--- config.mk ---
export PLATFORM = ihp-sg13g2
export DESIGN_NAME = kmeans_iter_ctrl
export DESIGN_NICKNAME = d
export VERILOG_FILES = /design/src/rtl/kmeans_pkg.sv /design/src/rtl/kmeans_iter_ctrl_div.sv /design/src/rtl/kmeans_iter_ctrl.sv
export SDC_FILE = /design/constraint.sdc
export NUM_CORES = 1
export LEC_CHECK = 0
export BUFFER_PORTS_ARGS = -buffer_cell sg13g2_buf_2
export CAP_MARGIN = 10
export CORE_UTILIZATION = 60
export DETAILED_ROUTE_END_ITERATION = 7
export GPL_ROUTABILITY_DRIVEN = 0
export PLACE_DENSITY = 0.91
export SLEW_MARGIN = 15
export SYNTH_ARGS = -nofsm -noshare
export SYNTH_HDL_FRONTEND = slang
export SYNTH_HIERARCHICAL = 1
export SYNTH_SLANG_ARGS = --single-unit
--- constraint.sdc ---
create_clock -name clk -period 8.4 [get_ports clk]
set_input_delay 1.68 -clock clk [delete_from_list [all_inputs] [get_ports clk]]
set_output_delay 1.68 -clock clk [all_outputs]
set_load 0.1 [all_outputs]
--- src/rtl/kmeans_pkg.sv ---
// kmeans_pkg: shared constants, FSM states and flattened-bus helpers for kmeans_iter_ctrl.
// Flattened buses are laid out as entry i = k*D+d, entry 0 in the least significant bits.
`ifndef KMEANS_PKG_SV
`define KMEANS_PKG_SV

`define KM_SLICE(bus, i, w) bus[(i)*(w) +: (w)]

package kmeans_pkg;
  localparam int K        = 2;
  localparam int D        = 3;
  localparam int NC       = K * D;
  localparam int PIPE_LAT = 5;

  typedef enum logic [2:0] {
    ST_IDLE,
    ST_STREAM,
    ST_DRAIN,
    ST_UPDATE,
    ST_CHECK,
    ST_FIN
  } state_e;
endpackage

`endif

--- src/rtl/kmeans_iter_ctrl_div.sv ---
// kmeans_div_seq: unsigned restoring divider, one quotient bit per cycle, start/busy/done handshake.
// The divisor must be non-zero; only the low quotient_width quotient bits are exported.
module kmeans_div_seq #(
  parameter int dividend_width = 27,
  parameter int divisor_width  = 11,
  parameter int quotient_width = 16
) (
  input  logic                      clk,
  input  logic                      rst,
  input  logic                      start,
  input  logic [dividend_width-1:0] dividend,
  input  logic [divisor_width-1:0]  divisor,
  output logic                      busy,
  output logic                      done,
  output logic [quotient_width-1:0] quotient
);
  localparam int CNTW = $clog2(dividend_width + 1);

  logic                      busy_q, busy_d, done_q, done_d;
  logic [CNTW-1:0]           cnt_q, cnt_d;
  logic [divisor_width-1:0]  rem_q, rem_d, dvs_q, dvs_d;
  logic [dividend_width-1:0] quo_q, quo_d;
  logic [divisor_width:0]    shifted, diff;

  // The remainder stays below the divisor, so one extra bit is enough for the trial subtract.
  assign shifted = {rem_q, quo_q[dividend_width-1]};
  assign diff    = shifted - {1'b0, dvs_q};

  always_comb begin
    busy_d = busy_q;
    done_d = 1'b0;
    cnt_d  = cnt_q;
    rem_d  = rem_q;
    quo_d  = quo_q;
    dvs_d  = dvs_q;
    if (!busy_q) begin
      if (start) begin
        busy_d = 1'b1;
        cnt_d  = CNTW'(dividend_width);
        rem_d  = '0;
        quo_d  = dividend;
        dvs_d  = divisor;
      end
    end else begin
      if (!diff[divisor_width]) begin
        rem_d = diff[divisor_width-1:0];
        quo_d = {quo_q[dividend_width-2:0], 1'b1};
      end else begin
        rem_d = shifted[divisor_width-1:0];
        quo_d = {quo_q[dividend_width-2:0], 1'b0};
      end
      cnt_d = cnt_q - 1'b1;
      if (cnt_q == CNTW'(1)) begin
        busy_d = 1'b0;
        done_d = 1'b1;
      end
    end
  end

  always_ff @(posedge clk or posedge rst) begin
    if (rst) begin
      busy_q <= 1'b0;
      done_q <= 1'b0;
      cnt_q  <= '0;
      rem_q  <= '0;
      quo_q  <= '0;
      dvs_q  <= '0;
    end else begin
      busy_q <= busy_d;
      done_q <= done_d;
      cnt_q  <= cnt_d;
      rem_q  <= rem_d;
      quo_q  <= quo_d;
      dvs_q  <= dvs_d;
    end
  end

  assign busy     = busy_q;
  assign done     = done_q;
  assign quotient = quo_q[quotient_width-1:0];
endmodule

--- src/rtl/kmeans_iter_ctrl.sv ---
// kmeans_iter_ctrl: K=2, D=3 k-means sequencer streaming a point memory through kmeans_pipeline_k2_d3.
// Define KMEANS_CTRL_CONVERGE_EN to end a run early once a pass leaves every centroid unchanged.
module kmeans_iter_ctrl
  import kmeans_pkg::*;
#(
  parameter int input_data_width = 16,
  parameter int addr_width       = 10,
  parameter int iter_width       = 8,
  parameter int pipe_latency     = PIPE_LAT
) (
  input  logic                          clk,
  input  logic                          rst,
  input  logic                          start,
  input  logic [addr_width:0]           n_points,
  input  logic [iter_width-1:0]         max_iter,
  input  logic                          cfg_we,
  input  logic [2:0]                    cfg_idx,
  input  logic [input_data_width-1:0]   cfg_data,
  output logic                          mem_rd_en,
  output logic [addr_width-1:0]         mem_rd_addr,
  input  logic [3*input_data_width-1:0] mem_rd_data,
  output logic [6*input_data_width-1:0] pipe_centroids,
  output logic [3*input_data_width-1:0] pipe_data,
  input  logic                          pipe_sel,
  input  logic [3*input_data_width-1:0] pipe_out_data,
  output logic                          busy,
  output logic                          done,
  output logic [iter_width-1:0]         iter_count
);
  localparam int W  = input_data_width;
  localparam int AW = addr_width;
  localparam int IW = iter_width;
  localparam int SW = W + AW + 1;
  localparam int CW = AW + 1;
`ifdef KMEANS_CTRL_CONVERGE_EN
  localparam bit CONVERGE_EN = 1'b1;
`else
  localparam bit CONVERGE_EN = 1'b0;
`endif

  state_e                 state_q, state_d;
  logic                   busy_q, busy_d, done_q, done_d, rd_en_q, rd_en_d;
  logic                   div_pend_q, div_pend_d, changed_q, changed_d;
  logic [AW:0]            rd_cnt_q, rd_cnt_d, n_q, n_d;
  logic [AW-1:0]          rd_addr_q, rd_addr_d;
  logic [IW-1:0]          iter_q, iter_d, maxi_q, maxi_d, iter_inc;
  logic [pipe_latency:0]  vld_q, vld_d;
  logic [2:0]             upd_idx_q, upd_idx_d;
  logic [NC-1:0][W-1:0]   cent_q, cent_d;
  logic [NC-1:0][SW-1:0]  sum_q, sum_d;
  logic [K-1:0][CW-1:0]   cnt_q, cnt_d;
  logic                   upd_k, adv, div_start, div_busy, div_done, conv_stop;
  logic [W-1:0]           div_quo;

  assign upd_k     = (upd_idx_q >= 3'(D));
  assign iter_inc  = iter_q + 1'b1;
  assign conv_stop = CONVERGE_EN && !changed_q;

  kmeans_div_seq #(
    .dividend_width(SW),
    .divisor_width (CW),
    .quotient_width(W)
  ) u_div (
    .clk     (clk),
    .rst     (rst),
    .start   (div_start),
    .dividend(sum_q[upd_idx_q]),
    .divisor (cnt_q[upd_k]),
    .busy    (div_busy),
    .done    (div_done),
    .quotient(div_quo)
  );

  always_comb begin
    state_d    = state_q;
    busy_d     = busy_q;
    done_d     = 1'b0;
    rd_en_d    = 1'b0;
    rd_cnt_d   = rd_cnt_q;
    rd_addr_d  = rd_addr_q;
    n_d        = n_q;
    iter_d     = iter_q;
    maxi_d     = maxi_q;
    upd_idx_d  = upd_idx_q;
    div_pend_d = div_pend_q;
    changed_d  = changed_q;
    cent_d     = cent_q;
    sum_d      = sum_q;
    cnt_d      = cnt_q;
    div_start  = 1'b0;
    adv        = 1'b0;
    // vld_q[0] marks a cycle where mem_rd_data holds a sample; vld_q[pipe_latency] its pipeline result.
    vld_d      = {vld_q[pipe_latency-1:0], rd_en_q};

    if (vld_q[pipe_latency]) begin
      cnt_d[pipe_sel] = cnt_q[pipe_sel] + 1'b1;
      for (int d = 0; d < D; d++) begin
        sum_d[int'(pipe_sel)*D + d] = sum_q[int'(pipe_sel)*D + d] + SW'(`KM_SLICE(pipe_out_data, d, W));
      end
    end

    case (state_q)
      ST_IDLE: begin
        if (cfg_we && (cfg_idx < 3'(NC))) cent_d[cfg_idx] = cfg_data;
        if (start) begin
          iter_d = '0;
          n_d    = n_points;
          maxi_d = max_iter;
          if (max_iter == '0) begin
            done_d  = 1'b1;
            state_d = ST_FIN;
          end else begin
            busy_d    = 1'b1;
            sum_d     = '0;
            cnt_d     = '0;
            rd_cnt_d  = '0;
            changed_d = 1'b0;
            state_d   = ST_STREAM;
          end
        end
      end
      ST_STREAM: begin
        if (rd_cnt_q < n_q) begin
          rd_en_d   = 1'b1;
          rd_addr_d = rd_cnt_q[AW-1:0];
          rd_cnt_d  = rd_cnt_q + 1'b1;
        end else begin
          state_d = ST_DRAIN;
        end
      end
      ST_DRAIN: begin
        if ((vld_q == '0) && !rd_en_q) begin
          upd_idx_d  = '0;
          div_pend_d = 1'b0;
          state_d    = ST_UPDATE;
        end
      end
      ST_UPDATE: begin
        if (!div_pend_q) begin
          if (cnt_q[upd_k] == '0) begin
            adv = 1'b1;
          end else if (!div_busy) begin
            div_start  = 1'b1;
            div_pend_d = 1'b1;
          end
        end else if (div_done) begin
          cent_d[upd_idx_q] = div_quo;
          if (div_quo != cent_q[upd_idx_q]) changed_d = 1'b1;
          div_pend_d = 1'b0;
          adv        = 1'b1;
        end
        if (adv) begin
          if (upd_idx_q == 3'(NC - 1)) state_d = ST_CHECK;
          else upd_idx_d = upd_idx_q + 1'b1;
        end
      end
      ST_CHECK: begin
        iter_d = iter_inc;
        if ((iter_inc == maxi_q) || conv_stop) begin
          busy_d  = 1'b0;
          done_d  = 1'b1;
          state_d = ST_FIN;
        end else begin
          sum_d     = '0;
          cnt_d     = '0;
          rd_cnt_d  = '0;
          changed_d = 1'b0;
          state_d   = ST_STREAM;
        end
      end
      ST_FIN:  state_d = ST_IDLE;
      default: state_d = ST_IDLE;
    endcase
  end

  // NOTE: centroids and accumulators are plain flops, not RAM, so reset clears them like any other state.
  always_ff @(posedge clk or posedge rst) begin
    if (rst) begin
      state_q    <= ST_IDLE;
      busy_q     <= 1'b0;
      done_q     <= 1'b0;
      rd_en_q    <= 1'b0;
      rd_cnt_q   <= '0;
      rd_addr_q  <= '0;
      n_q        <= '0;
      iter_q     <= '0;
      maxi_q     <= '0;
      vld_q      <= '0;
      upd_idx_q  <= '0;
      div_pend_q <= 1'b0;
      changed_q  <= 1'b0;
      cent_q     <= '0;
      sum_q      <= '0;
      cnt_q      <= '0;
    end else begin
      state_q    <= state_d;
      busy_q     <= busy_d;
      done_q     <= done_d;
      rd_en_q    <= rd_en_d;
      rd_cnt_q   <= rd_cnt_d;
      rd_addr_q  <= rd_addr_d;
      n_q        <= n_d;
      iter_q     <= iter_d;
      maxi_q     <= maxi_d;
      vld_q      <= vld_d;
      upd_idx_q  <= upd_idx_d;
      div_pend_q <= div_pend_d;
      changed_q  <= changed_d;
      cent_q     <= cent_d;
      sum_q      <= sum_d;
      cnt_q      <= cnt_d;
    end
  end

  assign mem_rd_en      = rd_en_q;
  assign mem_rd_addr    = rd_addr_q;
  assign pipe_centroids = cent_q;
  assign pipe_data      = vld_q[0] ? mem_rd_data : '0;
  assign busy           = busy_q;
  assign done           = done_q;
  assign iter_count     = iter_q;
endmodule

==> results of run 1 <==
layer usage:
metal / GRT usage (%) / up-vias / part of all wire (%)
Metal1: - / 11500 / -
Metal2: 34.2 / 11200 / 49
Metal3: 20.8 / 1397 / 43
Metal4: 1.10 / 45 / 8.2
Metal5: 0.0349 / - / 0.27
worst register-to-register path, delay by kind of cell, from the launching register on:
kind	cells	stage delay [ps]
compound gates	2	230
buf+inv	5	910
simple gates	5	1110
xor+xnor	1	130
flops	1	250
cells in the final DEF, fill, tap and decap left out, types with 2 or more instances in the layout:
cell / netlist / final
a21o_1: 49 / 49
a21oi_1: 175 / 175
a21oi_2: 28 / 28
a221oi_1: 36 / 36
a22oi_1: 204 / 204
and2_1: 159 / 159
and3_1: 12 / 12
and4_1: 15 / 15
buf_1: 352 / 299
buf_16: 2 / 65
buf_2: 44 / 303
dfrbpq_1: 400 / 400
inv_1: 75 / 75
inv_2: 2 / 2
mux2_1: 137 / 137
mux2_2: 8 / 8
nand2_1: 293 / 293
nand2b_1: 37 / 37
nand2b_2: 3 / 3
nand3_1: 113 / 113
nand3b_1: 25 / 25
nand4_1: 29 / 29
nor2_1: 243 / 243
nor2b_1: 60 / 60
nor2b_2: 3 / 3
nor3_1: 70 / 70
nor4_1: 33 / 33
nor4_2: 6 / 6
o21ai_1: 270 / 270
or2_1: 27 / 27
or3_1: 33 / 33
or4_1: 20 / 20
xnor2_1: 82 / 82
xor2_1: 40 / 40
state kept, by name, summed over array words and instances, names as in the netlist, 5 cells and up:
signal and flops:
vld_q 6, cnt_q 22, sum_q 162, rd_cnt_q 11, u_div/rem_q 11, mem_rd_addr 10, iter_count 8, pipe_centroids 96
maxi_q 8, n_q 11, u_div/quo_q 27, u_div/dvs_q 11, u_div/cnt_q 5
power groups by stage:
| stage | sequential, mW | combinational, mW | clock, mW |
|---|---|---|---|
| 2_1_floorplan | 3.71 | 1.88 | 0 |
| 3_3_place_gp | 3.60 | 2.40 | 0 |
| 3_5_place_dp | 3.61 | 2.48 | 0 |
| 4_1_cts | 3.60 | 2.51 | 1.69 |
| 5_1_grt | 3.65 | 2.76 | 1.76 |
| 6_report | 3.61 | 2.56 | 1.71 |
cells by family after synthesis:
family / after synthesis / synth area share, %
buffers and inverters: 516 / 9.01
XOR/XNOR: 122 / 3.81
AO/OA/AOI/OAI: 762 / 16.8
AND/OR/NAND/NOR: 1184 / 22.5
flip-flops: 400 / 42.2
multiplexers: 145 / 5.70
per-stage QoR:
stage          hold slack, ps  area, um2
2_1_floorplan             191      46400
3_3_place_gp              196      47600
3_5_place_dp              199      47600
4_1_cts                   205      50600
5_1_grt                   215      50600
6_report                  205      50600
worst paths after layout:
check	slack (ps)	startpoint	cells after the start	endpoint
max reg2reg	5630	iter_count[1]$_DFFE_PP0P_	13	sum_q[66]$_DFF_PP0_
min	210	vld_q[3]$_DFF_PP0_	0	vld_q[4]$_DFF_PP0_
min reg2reg	210	vld_q[3]$_DFF_PP0_	0	vld_q[4]$_DFF_PP0_
max	3730	pipe_sel	16	sum_q[17]$_DFF_PP0_
min in group asynchronous	1760	rst	2	u_div/dvs_q[1]$_DFFE_PP0P_
max in group asynchronous	5170	rst	8	pipe_centroids[80]$_DFFE_PP0P_
final cells by class:
cell class	count	area, um2
fill	3570	26100
multi-input combinational	2213	22700
sequential	400	19600
timing repair buffer	602	4920
clock buffer	65	2950
inverter	78	434
==> run metrics, run 1 <==
outcome=finished clean; WL Metal4=8.77 mm; Netlist cell types=40; die width=313 um; Final Max Slew Viols=0; tap cells=0; root buf cell=buf_16; Metal2 wire length=51.9 mm; RSZ-0062 raised after global routing=false; IO Pins=304; Setup TNS=0 ps; final non-filler cell total=3358; Core Area=76700 um2; GRT overflow=0; number of gates resized after cts=0; Largest stage delay, worst path=410 ps; vias per inst=7.18; P_sw=2.63 mW; Synth Flop Type=dfrbpq_1; most used cell, CP=buf_1; top post-synthesis cells by area=dfrbpq_1, buf_1, mux2_1; Syn Inst Count=3129; initial core utilization=60.6%; Layout area overhead=8.86%; part of the power in registers=45.8%; Skew-Pair Late Insertion Delay=290 ps; Clock power frac=21.7%; endpoint class of the critical path=register; CP top delay family=buffers and inverters; Yosys reg bits=400; Design Power=7.88 mW; Mapped Nets=3268; Post-CTS Setup Inserts=0; first-pass GRT wire length=163 mm; Final Hold Violating Endpoints=0; largest net degree at the start of global routing=9; static leakage=1980 nW; Avg Cell Area, Syn=14.8 um2; GR Util All Layers=13.7%; Synth Cell Area=46400 um2; detailed placement HPWL=80.8 mm; vias in the first global route=22800; top cell type's share of synthesized area=42.2%; crit path cell chain=buf_2 -> buf_1 -> buf_1 -> buf_1 -> buf_1 -> mux2_1 -> and2_1 -> nor4_2 -> a221oi_1 -> a21o_1 -> a21o_1 -> a221oi_1 -> o21ai_1 -> buf_1 -> or4_1 -> o21ai_1; Synth area leader=dfrbpq_1; CTS tree=done; initial antenna violation count=0; H-tree depth=3; crit path launch type=input pin; top cells by count, synth=dfrbpq_1, buf_1, nand2_1; diode count=0; Setup WS post-layout=3730 ps; YS warnings=4; Setup CP Type=input pin to register; sequential share of the synthesized area=42.2%; I/O Buffers=303; worst-path fanout max=8; final worst-path cycle share=55.5%; Buffers & Inverters on Critical Path=6; WL/cell=31.8 um; CP arrival=4820 ps; DRC=0; max-fanout violation count=0; VDD IR-drop max=2.60 mV; final WL=107 mm; Final setup viols=0; Rows=73; most common cell in the netlist=dfrbpq_1; DIE AREA=98100 um2; post-layout util=65.9%; placed cell count=3293; Power Density=156 nW/um2; share of layout cells above drive strength 1=12.6%; Clock Skews=11.2 ps; wire length on Metal3=45.7 mm; Rel. slew slack=74.7%; CTS sink cnt=400; drt pass-1 iters=5; CP required=8550 ps; Internal=5.24 mW; Place WS=3570 ps; Max Freq=0.214 GHz; total CTS buffers=59; vias=24100; DRT iter0 DRCs=2367; cts hold-fix bufs=0; clock buffer depth=3; Max-cap violations=0; Worst path slowest cell=a221oi_1; min Tclk post-route=4670 ps; Comb pwr share=32.5%; Net Sw Frac=33.4%; Die H=313 um; Worst Tran Pin Value=634 ps; antenna-violating nets left=0; Net count, final=3493; HP Class=register to register; CTS clock-pin slew for the worst setup and hold paths=30 ps
Power figures use the tool's default switching activity.
==> inputs of run 2 (changes only) <==
Settings changed: ABC_AREA set to 1, CORE_UTILIZATION 60 to 59.
Clock period 8.4 ns to 4.9 ns, I/O delays scaled along.
==> run metrics, run 2 <==
outcome=finished clean; Layout area overhead=13.5%; WL/cell=31.1 um (-2.1%); Skew-Pair Late Insertion Delay=350 ps (+60 ps); Net Sw Frac=36.3% (+2.9 points); most used cell, CP=nand2_2; die width=300 um (-4.3%); Post-CTS Setup Inserts=0 (unchanged); crit path launch type=input pin; tap cells=0 (unchanged); CTS tree=done; HP Start=vld_q[4]$_DFF_PP0_; Comb pwr share=36.0% (+3.5 points); sequential share of the synthesized area=47.4% (+5.2 points); Power Density=306 nW/um2 (+96%); diode count=0 (unchanged); number of gates resized after cts=0 (unchanged); antenna-violating nets left=0 (unchanged); total CTS buffers=59 (unchanged); Synth Cell Area=41400 um2 (-11%); Worst path slowest cell=buf_1; Net count, final=3417 (-2.2%); RSZ-0062 raised after global routing=false; P_sw=5.22 mW (+98%); Final Max Slew Viols=0 (unchanged); most common cell after layout, fill and taps aside=nand2_1; max-fanout violation count=0 (unchanged); min Tclk post-route=3720 ps; Mapped Nets=3011 (-7.9%); Buffers & Inverters on Critical Path=6 (unchanged); RR Endpoint=sum_q[127]$_DFF_PP0_; drt pass-1 iters=6 (+1); Final setup viols=0 (unchanged); Largest register FFs=162 (unchanged); Max Freq=0.269 GHz; YS warnings=4 (unchanged); Core Area=69000 um2 (-10%); HP Class=register to register; clock buffer depth=3 (unchanged); root buf cell=buf_8; worst-case reg-to-reg path depth=22 (+9); DRC=0 (unchanged); Yosys reg bits=400 (unchanged); CP top delay family=simple AND/OR/NAND/NOR gates; Setup CP Type=input pin to register; top cell type's share of synthesized area=47.4% (+5.2 points); most frequent cells in the layout=nand2_1, dfrbpq_1, buf_2, o21ai_1, buf_1; Internal=9.14 mW (+74%); Top reg by flops=sum_q; initial antenna violation count=0 (unchanged); static leakage=1730 nW (-13%); I/O Buffers=303 (unchanged); largest net degree at the start of global routing=9 (unchanged); CTS clock-pin slew for the worst setup and hold paths=30 ps (about the same); Rows=69 (-5.5%); Clock power frac=19.1% (-2.6 points); final WL=102 mm (-4.3%); Largest stage delay, worst path=250 ps (-160 ps); top post-synthesis cells by area=dfrbpq_1, nand2_1, o21ai_1; vias=23100 (-4.2%); Synth area leader=dfrbpq_1; Setup TNS=0 ps (unchanged); Min-Delay Path Depth=0 (unchanged); GRT overflow=0 (unchanged); top cells by count, synth=nand2_1, dfrbpq_1, o21ai_1; Rel. slew slack=79.6% (+4.8 points); Clock Skews=17.5 ps (+6.38 ps); number of fill cells=3015 (-16%); IO Pins=304 (unchanged); Worst Setup SP=pipe_sel; Reg2Reg Launch Point=iter_count[0]$_DFFE_PP0P_; detailed placement HPWL=80.0 mm (-1.1%); Syn Inst Count=2872 (-8.2%); GR Util All Layers=14.4% (+0.67 points); worst-path fanout max=8 (unchanged); vias in the first global route=21700 (-4.9%); vias per inst=7.04 (-2.0%); first-pass GRT wire length=155 mm (-4.6%); Die H=300 um (-4.3%); post-layout util=68.1% (+2.1 points); endpoint class of the critical path=register; initial core utilization=60.0% (-0.58 points); Hold Path End=vld_q[5]$_DFF_PP0_; VDD IR-drop max=8.44 mV (+220%); DRT iter0 DRCs=2065 (-13%); Synth Flop Type=dfrbpq_1; cts hold-fix bufs=0 (unchanged); DIE AREA=89900 um2 (-8.4%); Avg Cell Area, Syn=14.4 um2 (-2.9%); Max-cap violations=0 (unchanged); Worst Tran Pin Value=513 ps (-121 ps); H-tree depth=3 (unchanged); Final Hold Violating Endpoints=0 (unchanged); part of the power in registers=44.9% (-0.9 points); CP required=5120 ps (-3430 ps); share of layout cells above drive strength 1=13.6% (+0.99 points); final worst-path cycle share=75.9%; CTS sink cnt=400 (unchanged); most common cell in the netlist=nand2_1; Netlist cell types=36 (-10%); CP arrival=3940 ps (-880 ps); r2r setup slk=1800 ps (-3830 ps)
run 2: cell types whose count changed after synthesis, sizes merged, moves of 26 or more:
cell	change
nand2	+269
nor4	-29
inv	+163
mux2	-97
and2	-135
buf	-197
or3	-33
a21o	-46
nor2	-26
run 2: metrics by stage:
step | instances | setup WS [ps] | power [mW] | cell area [um2] | hold slack (ps)
floorplan | 2872 | 789 | 10.2 | 41400 | 191
global placement | 3217 | 1180 | 11.2 | 44200 | 197
detailed placement | 3217 | 985 | 11.5 | 44200 | 201
CTS | 3282 | 1290 | 14.2 | 47000 | 212
global route | 3282 | 1040 | 14.9 | 47000 | 217
finish | 3282 | 1180 | 14.4 | 47000 | 211
run 2: cells by family after synthesis:
logic type,share of synthesized area [%]
buffers and inverters,7.99
xor gates and xnor gates,3.47
muxes,2.10
AOI/OAI and AO/OA,16.3
and+or+nand+nor,22.8
DFF,47.4
run 2: worst reg2reg max path, stage by stage, from the launching register on:
cell and delay, ps:
dfrbpq_1 250, inv_1 80, nor3_1 170, inv_1 70, nor2_1 100, inv_1 50, nor2_1 100, and2_1 130
nand2_1 60, xor2_1 130, xor2_1 130, nand3_1 130, nand2b_1 150, nor2b_1 120, nand2_1 80, nor2_1 100
inv_1 190, buf_2 210, buf_1 200, buf_1 180, buf_1 190, o21ai_1 90, a21oi_1 70
run 2: final cells by class:
| cell class | instances | area [um2] | share of cell area, % |
|---|---|---|---|
| flip-flops and latches | 400 | 19600 | 41.7 |
| multi-input cells | 1990 | 18500 | 39.3 |
| repair buffers | 586 | 4810 | 10.2 |
| clock buffers | 65 | 2750 | 5.86 |
| inverters | 241 | 1330 | 2.82 |
run 2: worst max path at each step:
stage / end / cells after the start
floorplan: busy$_DFFE_PP0P_ / 1
detailed placement: sum_q[105]$_DFF_PP0_ / 26
CTS: sum_q[105]$_DFF_PP0_ / 26
global placement: sum_q[25]$_DFF_PP0_ / 25
finish: sum_q[105]$_DFF_PP0_ / 26
global route: sum_q[106]$_DFF_PP0_ / 26
run 2: power groups by stage:
stage	clock network, mW	logic, mW	registers, mW
after global routing	2.85	5.55	6.51
after global placement	0	4.81	6.41
after floorplan	0	3.01	7.17
final	2.74	5.17	6.45
after CTS	2.73	5.08	6.43
after detailed placement	0	5.03	6.45
run 2: metal layers:
layer / part of all wire (%) / wire (um) / vias to the layer above / GRT usage, %
Metal5: 1.1 / 1120 / - / 0.249
Metal4: 11 / 11100 / 104 / 1.68
Metal3: 43 / 43600 / 1716 / 22.1
Metal2: 45 / 46300 / 10600 / 34.8
Metal1: - / - / 10700 / -
==> inputs of run 3 (changes only) <==
Clock period 4.9 ns to 3.7 ns, I/O delays scaled along.
==> run metrics, run 3 (synthesis gave the netlist of run 2 again) <==
outcome=finished clean; crit path launch type=input pin; IO Pins=304 (unchanged); initial antenna violation count=0 (unchanged); final worst-path cycle share=90.3%; endpoint class of the critical path=register; vias in the first global route=21700 (-0.18%); antenna-violating nets left=0 (unchanged); Rows=69 (unchanged); HP Class=register to register; share of layout cells above drive strength 1=13.5% (-0.10 points); CTS sink cnt=400 (unchanged); P_sw=6.96 mW (+33%); r2r setup slk=680 ps (-1120 ps); routing usage on Metal3=22.0% (-0.053 points); CP required=3920 ps (-1200 ps); Rel. slew slack=81.6% (+2.0 points); Worst Tran Pin Value=462 ps (-50.8 ps); WL/cell=30.9 um (-0.60%); most frequent cells in the layout=nand2_1, dfrbpq_1, buf_2, buf_1, o21ai_1; Setup CP Type=input pin to register; Die H=300 um (unchanged); Final Max Slew Viols=0 (unchanged); final WL=102 mm (-0.30%); Metal2 Use GR=35.1% (+0.34 points); part of the power in registers=44.8% (about the same); static leakage=1710 nW (-1.5%); max-fanout violation count=0 (unchanged); number of gates resized after cts=0 (unchanged); root buf cell=buf_8; Clock Skews=18.5 ps (+0.974 ps); DRC=0 (unchanged); CTS clock-pin slew for the worst setup and hold paths=30 ps (about the same); largest net degree at the start of global routing=9 (unchanged); Post-CTS Setup Inserts=0 (unchanged); Final Hold Violating Endpoints=0 (unchanged); Clock power frac=19.1% (about the same); Comb pwr share=36.2% (+0.2 points); min Tclk post-route=3340 ps; placed cell count=3227 (+0.31%); tap cells=0 (unchanged); Max Freq=0.299 GHz; CTS tree=done; clock buffer depth=3 (unchanged); total CTS buffers=59 (unchanged); initial core utilization=60.0% (unchanged); Net count, final=3427 (+0.29%); DIE AREA=89900 um2 (unchanged); vias per inst=6.95 (-1.2%); GR Util All Layers=14.3% (-0.071 points); Final setup viols=0 (unchanged); CP arrival=3570 ps (-370 ps); most common cell after layout, fill and taps aside=nand2_1; H-tree depth=3 (unchanged); vias=22900 (-0.92%); Setup TNS=0 ps (unchanged); VDD IR-drop max=11.3 mV (+34%); RSZ-0062 raised after global routing=false; I/O Buffers=303 (unchanged); number of fill cells=3107 (+3.1%); DRT iter0 DRCs=2193 (+6.2%); detailed placement HPWL=79.3 mm (-0.87%); Largest register FFs=162 (unchanged); Layout area overhead=13.7%; diode count=0 (unchanged); final non-filler cell total=3292 (+0.30%); GRT overflow=0 (unchanged); Power Density=406 nW/um2 (+33%); GR Util Metal4=1.22% (-0.46 points); first-pass GRT wire length=155 mm (-0.35%); drt pass-1 iters=5 (-1); Internal=12.1 mW (+33%); cts hold-fix bufs=0 (unchanged); worst-path fanout max=8 (unchanged); Core Area=69000 um2 (unchanged); GR peak layer=Metal2; Top reg by flops=sum_q; Skew-Pair Late Insertion Delay=360 ps (about the same); Max-cap violations=0 (unchanged); die width=300 um (unchanged); Net Sw Frac=36.5% (+0.17 points)
-- run 3: cell types whose count changed in the layout (fill, tap and decap cells not counted) --
cell and delta:
buf_2 -2, buf_1 +12, inv_2 -1, inv_4 +1
-- run 3: worst paths after layout --
check	cells past startpoint	startpoint	end
worst min-delay path	0	vld_q[3]$_DFF_PP0_	vld_q[4]$_DFF_PP0_
worst min register to register	0	vld_q[3]$_DFF_PP0_	vld_q[4]$_DFF_PP0_
worst max register to register	21	iter_count[0]$_DFFE_PP0P_	sum_q[103]$_DFF_PP0_
max in group asynchronous	6	rst	pipe_centroids[69]$_DFFE_PP0P_
min in group asynchronous	2	rst	pipe_centroids[94]$_DFFE_PP0P_
worst max-delay path	25	pipe_sel	sum_q[80]$_DFF_PP0_
-- run 3: power by group through the flow --
stage	combinational, mW	clock [mW]	sequential, mW
2_1_floorplan	3.99	0	9.46
3_3_place_gp	6.42	0	8.49
3_5_place_dp	6.68	0	8.54
4_1_cts	6.77	3.62	8.51
5_1_grt	7.39	3.77	8.63
6_report	6.90	3.64	8.54
-- run 3: cell type report --
class	count	area [um2]	share of cell area (%)
Timing Repair Buffer	596	4880	10.4
Sequential cell	400	19600	41.7
Inverter	241	1330	2.83
Clock buffer	65	2750	5.85
Multi-Input combinational cell	1990	18500	39.3
-- run 3: worst max-delay path, cell delays in order --
cell	delay [ps]
buf_2	120
buf_1	210
buf_1	230
mux2_1	230
xor2_1	120
nand3_1	140
nand2_2	70
nand2_1	50
nand2_1	70
nand2_2	70
nand2_2	40
nand3_1	120
nand2_2	60
nand3_1	100
nand2_1	70
nand2_1	70
nand2_2	40
nand2_1	60
nand2_2	60
nand3_1	360
nor2_2	200
nand3_1	120
nand2_1	50
nand2_1	70
a21oi_1	80
-- run 3: layer usage --
metal / wire length (um) / vias to the layer above
Metal1: - / 10700
Metal2: 47800 / 10600
Metal3: 43900 / 1538
Metal4: 9520 / 52
Metal5: 528 / -
-- run 3: through the flow --
stage	hold WS, ps	cell area [um2]	utilization, %	setup slack, ps	power [mW]
after floorplan	191	41400	-	914	13.5
after global placement	198	44300	64.2	239	14.9
after detailed placement	198	44300	64.2	98.8	15.2
after CTS	208	47000	68.2	458	18.9
after global routing	209	47000	68.2	130	19.8
final	206	47000	68.2	357	19.1
